**src/rtl/apu_frame_counter_ctrl.sv**
```systemverilog
// APU frame counter control: delayed $4017 mode apply, sequencer reset,
// quarter/half pulse generation and the frame IRQ flag.
module apu_frame_counter_ctrl #(
  parameter logic [4:0]  ADDR_FRAME  = 5'h17,
  parameter logic [4:0]  ADDR_STATUS = 5'h15,
  parameter int unsigned DELAY_EVEN  = 3,
  parameter int unsigned DELAY_ODD   = 4
) (
  input  logic       cpu_clk,
  input  logic       reset,
  input  logic       reg_wr,
  input  logic       reg_rd,
  input  logic [4:0] reg_addr,
  input  logic [7:0] reg_wdata,
  input  logic       seq_quarter_tog,
  input  logic       seq_half_tog,
  input  logic       seq_irq_tog,
  output logic       seq_mode,
  output logic       seq_mode_update,
  output logic       seq_reset,
  output logic       quarter_pulse,
  output logic       half_pulse,
  output logic       frame_irq_flag,
  output logic       irq_inhibit
);

  typedef enum logic {
    S_IDLE = 1'b0,
    S_WAIT = 1'b1
  } state_t;

  state_t     state;
  state_t     state_nxt;
  logic [2:0] cnt;
  logic [2:0] cnt_nxt;
  logic       pend_mode;
  logic       pend_mode_nxt;
  logic       apply_fire;
  logic       apply_strobe;
  logic       apu_phase;
  logic       q_sample;
  logic       h_sample;
  logic       i_sample;
  logic       irq_edge;
  logic       flag_nxt;
  logic       frame_wr;
  logic       status_rd;

  assign frame_wr  = reg_wr && (reg_addr == ADDR_FRAME);
  assign status_rd = reg_rd && (reg_addr == ADDR_STATUS);
  assign irq_edge  = seq_irq_tog != i_sample;
  assign seq_reset = reset | apply_strobe;

  always_ff @(posedge cpu_clk) begin
    if (reset) begin
      state     <= S_IDLE;
      cnt       <= 3'd0;
      pend_mode <= 1'b0;
    end else begin
      state     <= state_nxt;
      cnt       <= cnt_nxt;
      pend_mode <= pend_mode_nxt;
    end
  end

  // A write on the apply edge lets the old apply finish and re-arms WAIT
  always_comb begin
    state_nxt     = state;
    cnt_nxt       = cnt;
    pend_mode_nxt = pend_mode;
    unique case (state)
      S_IDLE: ;
      S_WAIT: begin
        if (apply_fire) state_nxt = S_IDLE;
        else            cnt_nxt   = cnt - 3'd1;
      end
    endcase
    if (frame_wr) begin
      state_nxt     = S_WAIT;
      cnt_nxt       = apu_phase ? 3'(DELAY_ODD) : 3'(DELAY_EVEN);
      pend_mode_nxt = reg_wdata[7];
    end
  end

  always_comb begin
    apply_fire = (state == S_WAIT) && (cnt == 3'd1);
  end

  always_comb begin
    flag_nxt = frame_irq_flag;
    if (frame_wr && reg_wdata[6])
      flag_nxt = 1'b0;
    else if (irq_edge && !irq_inhibit && !seq_mode)
      flag_nxt = 1'b1;
    else if (status_rd)
      flag_nxt = 1'b0;
  end

  always_ff @(posedge cpu_clk) begin
    if (reset) begin
      seq_mode        <= 1'b0;
      seq_mode_update <= 1'b0;
      apply_strobe    <= 1'b0;
      apu_phase       <= 1'b0;
      irq_inhibit     <= 1'b0;
      frame_irq_flag  <= 1'b0;
      quarter_pulse   <= 1'b0;
      half_pulse      <= 1'b0;
      q_sample        <= seq_quarter_tog;
      h_sample        <= seq_half_tog;
      i_sample        <= seq_irq_tog;
    end else begin
      apply_strobe   <= apply_fire;
      apu_phase      <= ~apu_phase;
      frame_irq_flag <= flag_nxt;
      quarter_pulse  <= seq_quarter_tog != q_sample;
      half_pulse     <= seq_half_tog != h_sample;
      q_sample       <= seq_quarter_tog;
      h_sample       <= seq_half_tog;
      i_sample       <= seq_irq_tog;
      if (apply_fire) begin
        seq_mode        <= pend_mode;
        seq_mode_update <= ~seq_mode_update;
      end
      if (frame_wr)
        irq_inhibit <= reg_wdata[6];
    end
  end

endmodule

```
**config.mk**
```make
export PLATFORM = ihp-sg13g2
export DESIGN_NAME = apu_frame_counter_ctrl
export DESIGN_NICKNAME = d
export VERILOG_FILES = /design/src/rtl/apu_frame_counter_ctrl.sv
export SDC_FILE = /design/constraint.sdc
export NUM_CORES = 1
export LEC_CHECK = 0
export ABC_AREA = 1
export BUFFER_PORTS_ARGS = -buffer_cell sg13g2_buf_2
export CAP_MARGIN = 5
export CORE_AREA = 20 20 83 86
export CTS_CLUSTER_DIAMETER = 100
export CTS_CLUSTER_SIZE = 4
export DETAILED_ROUTE_END_ITERATION = 7
export DIE_AREA = 0 0 103 106
export GPL_TIMING_DRIVEN = 0
export PLACE_DENSITY = 0.56
export SYNTH_ARGS = -nofsm -noshare
export SYNTH_HDL_FRONTEND = slang
export SYNTH_SLANG_ARGS = --single-unit
```
**constraint.sdc**
```tcl
create_clock -name cpu_clk -period 0.94 [get_ports cpu_clk]
set_input_delay 0 -clock cpu_clk [delete_from_list [all_inputs] [get_ports cpu_clk]]
set_output_delay 0 -clock cpu_clk [all_outputs]
set_load 0.03 [all_outputs]
```
==> impl_metrics.ini, run 1 <==
[logic_synthesis]
synth_compound_area_share_pct = 4.723
synth_cell_types = 19
synth_seq_area_share_pct = 58.30
synth_xor_area_share_pct = 3.239
synth-seq-cells = 16
netlist_instances = 83
avgSynthCellArea_sq_um = 16.20
ys_warn_count = 1
synth.area.mux_share_pct = 0
yosys.area_share.simple_pct = 28.74
synth_comb_area_leader = simple AND/OR/NAND/NOR gates
synth.cell_area_sq_mm = 0.001344

[die]
start_util_pct = 35.62
tap-cell-count = 0
die_w_microns = 103
row_count = 16
core_area_sq_mm = 0.003774
die_h_microns = 106
io_pins = 27
die_area_sq_mm = 0.01092

[run_status]
status = complete, no violations

[final_layout]
fill_cells = 237
largest_reg_flops = 3
syn_to_final_growth_pct = 31.58
nets = 151
regMostFlops = cnt
layout-drive-gt1-share_pct = 27.13
final_cell_mix = 25 x buf_2, 16 x tiehi, 15 x dfrbpq_1, 14 x nor2_1, 9 x nand2_1
antenna_cells = 0
final_common_cell = buf_2
fin_util_pct = 46.88
finalInstanceArea_sq_mm = 0.001769

[critical_path]
cp_data_required_time_ns = 1.00
crit_type = reg -> reg
cp_max_fo = 4
endpoint_kind = register
critPathLaunchType = register
arrival_ns = 0.89

[sta]
relSlewSlack_pct = 93.49
hold_viol = 0
period_needed_ns = 0.8223
tightest_slew_ns = 0.1633
setup_slack_ns = 0.1177
finalCritPeriodShare_pct = 87.48
clock.fmax_mhz = 1216
skew_ns = 0.01024
grt_setup_unrepaired = no
tns_ns = 0
drv_fanout = 0
setup_viol = 0
slew_viol_final = 0

[pwr]
ir_worst_vdd_mv = 3.304
leakage_nw = 131.5
p_total_mw = 1.300
power_density_mw_per_mm2 = 735.1

[cts]
insertion_delay_ns = 0.19
clk_transition_reported_paths_ns = 0.06
cts_made_buffers = 5
clkSinkCount = 16
cts_root_buf = buf_2
cts_buffer_depth = 2
cts_max_level = 2
cts_tree = built
cts_setup_buffers = 0

[placed_design]
placed_cell_area_sq_mm = 0.001649
dp_slack_ns = 0.07622
place.gp.congestion = 0.5029
dp_hpwl_microns = 1792
port_buffers = 20

[routing]
routed_wl_microns = 2319
viasPerCell = 4.659
drc_errors = 0
ant_nets = 0
wl_per_cell_microns = 17.98
drt_iter0_drc = 21
via_count = 601
drtPass1Iterations = 3

[grt]
grt.overflow.total = 0
grt_pass1_vias = 654
antenna_found_initial = 0
grt_max_degree = 9
grt_pass1_wl_microns = 3880
track_usage_pct = 3.516

[hold_path]
hp-class = in -> reg

[flow_run]
max_cap_viol_count = 0
metrics by stage:
step	cells	hold slack (ns)
4_1_cts	128	0.006029
5_1_grt	129	0.01202
3_5_place_dp	120	0.1049
2_1_floorplan	98	0.03223
6_report	129	0.01552
3_3_place_gp	118	0.1035
power breakdown:
part	internal, mW	total [mW]	switching, mW
Sequential	0.937	0.945	0.00738
Combinational	0.0459	0.0971	0.0512
Clock	0.105	0.259	0.153
Total	1.09	1.30	0.212
final timing paths:
check	startpoint	slack, ns	to	depth (start not counted)
worst min register to register	apu_phase	0.26	apu_phase	1
worst max register to register	cnt[0]	0.12	cnt[1]	6
worst min-delay path	reg_wdata[6]	0.02	irq_inhibit	3
worst max-delay path	cnt[0]	0.12	cnt[1]	6
worst max-delay path: stages (launching register included):
cell and delay, ns:
dfrbpq_2 0.21, inv_1 0.05, nor3_2 0.12, nor2_1 0.10, nor2_2 0.09, nand2_1 0.06
a21oi_1 0.07
timing repair:
action / in CTS / in global routing
resized for setup: 0 / 3
endpoints found under the setup margin: 0 / 3
hold endpoints to repair: 3 / 1
hold buffers: 3 / 1
layer usage:
| layer | up-vias | part of all wire (%) | track usage [%] | routed length (microns) |
|---|---|---|---|---|
| Metal1 | 351 | - | - | - |
| Metal2 | 248 | 52 | 9.287 | 1216 |
| Metal3 | 2 | 47 | 5.365 | 1096 |
| Metal4 | 0 | 0.26 | 0 | 6 |
| Metal5 | - | 0 | 0 | 0 |
cells by family (layout without fill, tap and decap cells):
group	after synthesis	in the layout
xor+xnor	3	3
flops	16	16
buf+inv	10	41
simple gates	46	46
compound gates	7	7
other cells	1	16
Yosys cell counts (all sizes together):
cell type	instances	share of area, %
o21ai	1	0.67
dfrbpq	16	58
or2	1	0.67
inv	9	3.9
buf	1	0.54
nor3	6	4.6
xor2	1	1.1
nand2	12	7.0
tiehi	1	0.54
nand2b	1	0.67
a21oi	6	4.0
nor2b	4	2.7
nor2	17	9.7
nand3	5	3.4
xnor2	2	2.2
area by class of cell:
cell class	count	area (sq um)	area share (%)
flip-flops and latches	16	785.6	44.41
multi-input cells	56	500.8	28.31
inverters	9	52.62	2.974
clock buffers	5	45.36	2.564
tie cells	16	116.1	6.564
plain buffers	1	7.258	0.4103
repair buffers	26	261.3	14.77
No activity file was read; power rests on OpenSTA's default activity.
==> run 2: changes to the inputs <==
--- a/config.mk
+++ b/config.mk
@@ -14,7 +14,7 @@
 export DETAILED_ROUTE_END_ITERATION = 7
 export DIE_AREA = 0 0 103 106
 export GPL_TIMING_DRIVEN = 0
-export PLACE_DENSITY = 0.56
+export PLACE_DENSITY = 0.62
 export SYNTH_ARGS = -nofsm -noshare
 export SYNTH_HDL_FRONTEND = slang
 export SYNTH_SLANG_ARGS = --single-unit
==> impl_metrics.ini, run 2 (same netlist as run 1, synthesis figures left out) <==
[routing]
via_count = 625
drt_iter0_drc = 24
drtPass1Iterations = 4
viasPerCell = 4.664
wl_per_cell_microns = 18.01
routed_wl_microns = 2413
ant_nets = 0
drc_errors = 0

[sta]
setup_slack_ns = 0.05969
slew_viol_final = 0
relSlewSlack_pct = 93.26
skew_ns = 0.006238
tns_ns = 0
grt_setup_unrepaired = no
drv_fanout = 0
hold_viol = 0
setup_viol = 0
finalCritPeriodShare_pct = 93.65
tightest_slew_ns = 0.1691
period_needed_ns = 0.8803
clock.fmax_mhz = 1136

[die]
io_pins = 27
row_count = 16
die_w_microns = 103
die_area_sq_mm = 0.01092
start_util_pct = 35.62
die_h_microns = 106
core_area_sq_mm = 0.003774
tap-cell-count = 0

[grt]
grt_max_degree = 9
antenna_found_initial = 0
grt_pass1_vias = 648
grt.overflow.total = 0
track_usage_pct = 3.333
grt_pass1_wl_microns = 3700

[pwr]
ir_worst_vdd_mv = 7.763
leakage_nw = 126.1
power_density_mw_per_mm2 = 717.3

[cts]
cts_buffer_depth = 2
cts_max_level = 2
insertion_delay_ns = 0.19
cts_tree = built
cts_made_buffers = 5
clk_transition_reported_paths_ns = 0.05
cts_root_buf = buf_2
clkSinkCount = 16

[final_layout]
fin_util_pct = 48.17
regMostFlops = cnt
final_cell_mix = 25 x buf_2, 16 x tiehi, 15 x dfrbpq_1, 13 x nor2_1, 9 x nand2_1
layout-drive-gt1-share_pct = 26.87
antenna_cells = 0
final_common_cell = buf_2
largest_reg_flops = 3
syn_to_final_growth_pct = 35.22
nets = 156

[critical_path]
critPathSlowestCell = dfrbpq_2
critPathBufInv = 2
crit_type = reg -> reg
arrival_ns = 0.95
cp_max_fo = 3
critPathTopFamily = simple AND/OR/NAND/NOR gates
cpPeakStageDelay_ns = 0.20
worstPathCellList = inv_1 -> nor3_2 -> nor2_2 -> buf_1 -> nand3_1 -> nand2_1 -> a21oi_1
cp.depth = 7
critPathLaunchType = register
endpoint_kind = register
cp_data_required_time_ns = 1.01
r2r_slack_ns = 0.06
worst_r2r_path_depth = 7

[placed_design]
dp_slack_ns = 0.06629
place.gp.congestion = 0.5355
port_buffers = 20
dp_hpwl_microns = 1829

[flow_run]
max_cap_viol_count = 0

[run_status]
status = complete, no violations

[hold_path]
hold-path-cell-count = 4
hp-class = in -> reg
[run 2: cell types whose count changed in the layout (fill, tap and decap cells not counted), sizes merged]
cell / delta
dlygate4sd3: +1
buf: +4
[run 2: report_power, final]
part / total (mW) / switching, mW / internal, mW
Sequential: 0.944 / 0.00653 / 0.937
Clock: 0.259 / 0.153 / 0.105
Combinational: 0.101 / 0.0519 / 0.0495
Total: 1.30 / 0.212 / 1.09
[run 2: path summary, 6_finish.rpt]
path                                start        end
worst max-delay path               cnt[0]     cnt[0]
worst min-delay path                reset     cnt[0]
worst max register to register     cnt[0]     cnt[0]
worst min register to register  apu_phase  apu_phase
[run 2: layer usage]
| metal | vias to the layer above | global-route usage (%) | wire length (microns) |
|---|---|---|---|
| Metal3 | 6 | 5.464 | 1045 |
| Metal1 | 362 | - | - |
| Metal2 | 257 | 8.276 | 1345 |
| Metal4 | 0 | 0 | 22 |
| Metal5 | - | 0 | 0 |
[run 2: repair_timing]
action	in CTS	in global routing
endpoints found under the setup margin	0	3
hold buffers	4	1
hold endpoints to repair	5	1
setup buffers	0	4
gates resized for setup	0	4
[run 2: cell type report]
class	count	area, sq um
fill	246	1956
sequential	16	785.6
multi-input combinational	56	504.4
timing repair buffer	31	306.6
tie	16	116.1
inverter	9	52.62
clock buffer	5	45.36
buffer	1	7.258
[run 2: metrics by stage]
| stage | cells | cell area (sq um) | hold slack, ns | power, mW |
|---|---|---|---|---|
| 6_report | 134 | 1818 | 0.03350 | 1.304 |
| 5_1_grt | 134 | 1818 | 0.02491 | 1.355 |
| 4_1_cts | 129 | 1760 | 0.002822 | 1.311 |
| 3_5_place_dp | 120 | 1649 | 0.1031 | 1.043 |
| 3_3_place_gp | 118 | 1635 | 0.1027 | 1.041 |
| 2_1_floorplan | 98 | 1453 | 0.03223 | 1.005 |
[run 2: worst min-delay path, cell delays in order]
cell and delay (ns):
buf_2 0.08, nor2_1 0.05, nand2_1 0.03, a21oi_1 0.03
==> run 3: changes to the inputs <==
--- a/config.mk
+++ b/config.mk
@@ -13,7 +13,6 @@
 export CTS_CLUSTER_SIZE = 4
 export DETAILED_ROUTE_END_ITERATION = 7
 export DIE_AREA = 0 0 103 106
-export GPL_TIMING_DRIVEN = 0
 export PLACE_DENSITY = 0.62
 export SYNTH_ARGS = -nofsm -noshare
 export SYNTH_HDL_FRONTEND = slang
==> impl_metrics.ini, run 3 (same netlist as run 1, synthesis figures left out) <==
[die]
io_pins = 27
core_area_sq_mm = 0.003774
row_count = 16
tap-cell-count = 0
die_w_microns = 103
die_area_sq_mm = 0.01092
start_util_pct = 35.62
die_h_microns = 106

[final_layout]
fin_cells = 129
largest_reg_flops = 3
fill_cells = 249
regArea_sq_um = 783.8
finalInstanceArea_sq_mm = 0.001776
multi_input_area_sq_um = 500.8
regMostFlops = cnt
nets = 151
fin_util_pct = 47.07
final_cell_mix = 25 x buf_2, 16 x dfrbpq_1, 16 x tiehi, 14 x nor2_1, 9 x nand2_1
layout-drive-gt1-share_pct = 26.36
antenna_cells = 0
syn_to_final_growth_pct = 32.12
final_common_cell = buf_2

[placed_design]
dp_hpwl_microns = 1812
port_buffers = 20
placed_cell_area_sq_mm = 0.001642
dp_cells = 119
place.gp.congestion = 0.5383
dp_slack_ns = 0.07955

[pwr]
ir_worst_vdd_mv = 2.748
p_sw_share_pct = 15.78
p_int_mw = 1.090
p_comb_share_pct = 7.6
p_sw_mw = 0.2042
p_total_mw = 1.294
leakage_nw = 129.0
power_density_mw_per_mm2 = 728.7
clockPowerShare_pct = 19.4
pwr-share-seq_pct = 73.0

[grt]
grt.overflow.total = 0
grt_pass1_vias = 622
track_usage_pct = 3.343
grt_pass1_wl_microns = 3693
antenna_found_initial = 0
grt_max_degree = 9

[critical_path]
cp_max_fo = 4
critPathLaunchType = register
r2r_slack_ns = 0.08
crit_type = reg -> reg
cp_data_required_time_ns = 1.00
arrival_ns = 0.93
endpoint_kind = register

[sta]
whs_ns = 0.02008
period_needed_ns = 0.8647
hold_viol = 0
skew_ns = 0.003606
relSlewSlack_pct = 94.06
grt_setup_unrepaired = yes
clock.fmax_mhz = 1156
finalCritPeriodShare_pct = 91.99
setup_slack_ns = 0.07527
tns_ns = 0
slew_viol_final = 0
tightest_slew_ns = 0.1488
setup_viol = 0
drv_fanout = 0

[routing]
wl_per_cell_microns = 17.62
via_count = 600
drc_errors = 0
metal2_length_microns = 1256
wl_metal3_microns = 1003
drtPass1Iterations = 3
routed_wl_microns = 2273
ant_nets = 0
dr_wl_metal4_microns = 13
drt_iter0_drc = 34
viasPerCell = 4.651

[cts]
clkSinkCount = 16
cts_max_level = 2
insertion_delay_ns = 0.18
cts_made_buffers = 5
cts_root_buf = buf_2
cts_tree = built
clk_transition_reported_paths_ns = 0.05
cts_buffer_depth = 2

[hold_path]
hp-class = in -> reg

[flow_run]
max_cap_viol_count = 0

[run_status]
status = complete, no violations
[run 3: cell count changes in the layout (fill, tap and decap cells not counted)]
cell,previous run,this run
buf_1,7,2
dfrbpq_1,15,16
dfrbpq_2,1,0
nor2_1,13,14
nor2_2,4,3
[run 3: power by group through the flow]
stage                     clock network (mW)  registers [mW]  logic, mW
after floorplan                            0           0.965     0.0394
after global placement                     0           0.957     0.0845
after detailed placement                   0           0.957     0.0859
after CTS                              0.260           0.944     0.0989
after global routing                   0.283           0.945      0.109
final                                  0.251           0.945     0.0985
[run 3: layout make-up]
cell class / instances / share of cell area (%)
clock buffers: 5 / 2.554
flip-flops and latches: 16 / 44.13
tie cells: 16 / 6.537
multi-input cells: 56 / 28.19
inverters: 9 / 2.962
repair buffers: 27 / 15.63
[run 3: final timing paths]
check,from,cells past startpoint,to
max,cnt[0],6,cnt[1]
min,reg_wdata[6],3,irq_inhibit
max reg2reg,cnt[0],6,cnt[1]
min reg2reg,apu_phase,1,apu_phase
[run 3: layer usage]
metal | global-route usage (%) | up-vias | share of wire, %
Metal1 | - | 351 | -
Metal2 | 8.414 | 245 | 55
Metal3 | 5.398 | 4 | 44
Metal4 | 0 | 0 | 0.57
Metal5 | 0 | - | 0
[run 3: critical path: stages, from the launching register on]
cell,delay [ns]
dfrbpq_1,0.23
inv_1,0.07
nor3_2,0.13
nor2_1,0.10
nor2_2,0.09
nand2_1,0.06
a21oi_1,0.07
[run 3: timing repair]
item / CTS / global route
hold buffers: 5 / 0
endpoints found under the hold margin: 7 / 0
endpoints found under the setup margin: 0 / 3
resized for setup: 0 / 2
setup buffers: 0 / 0
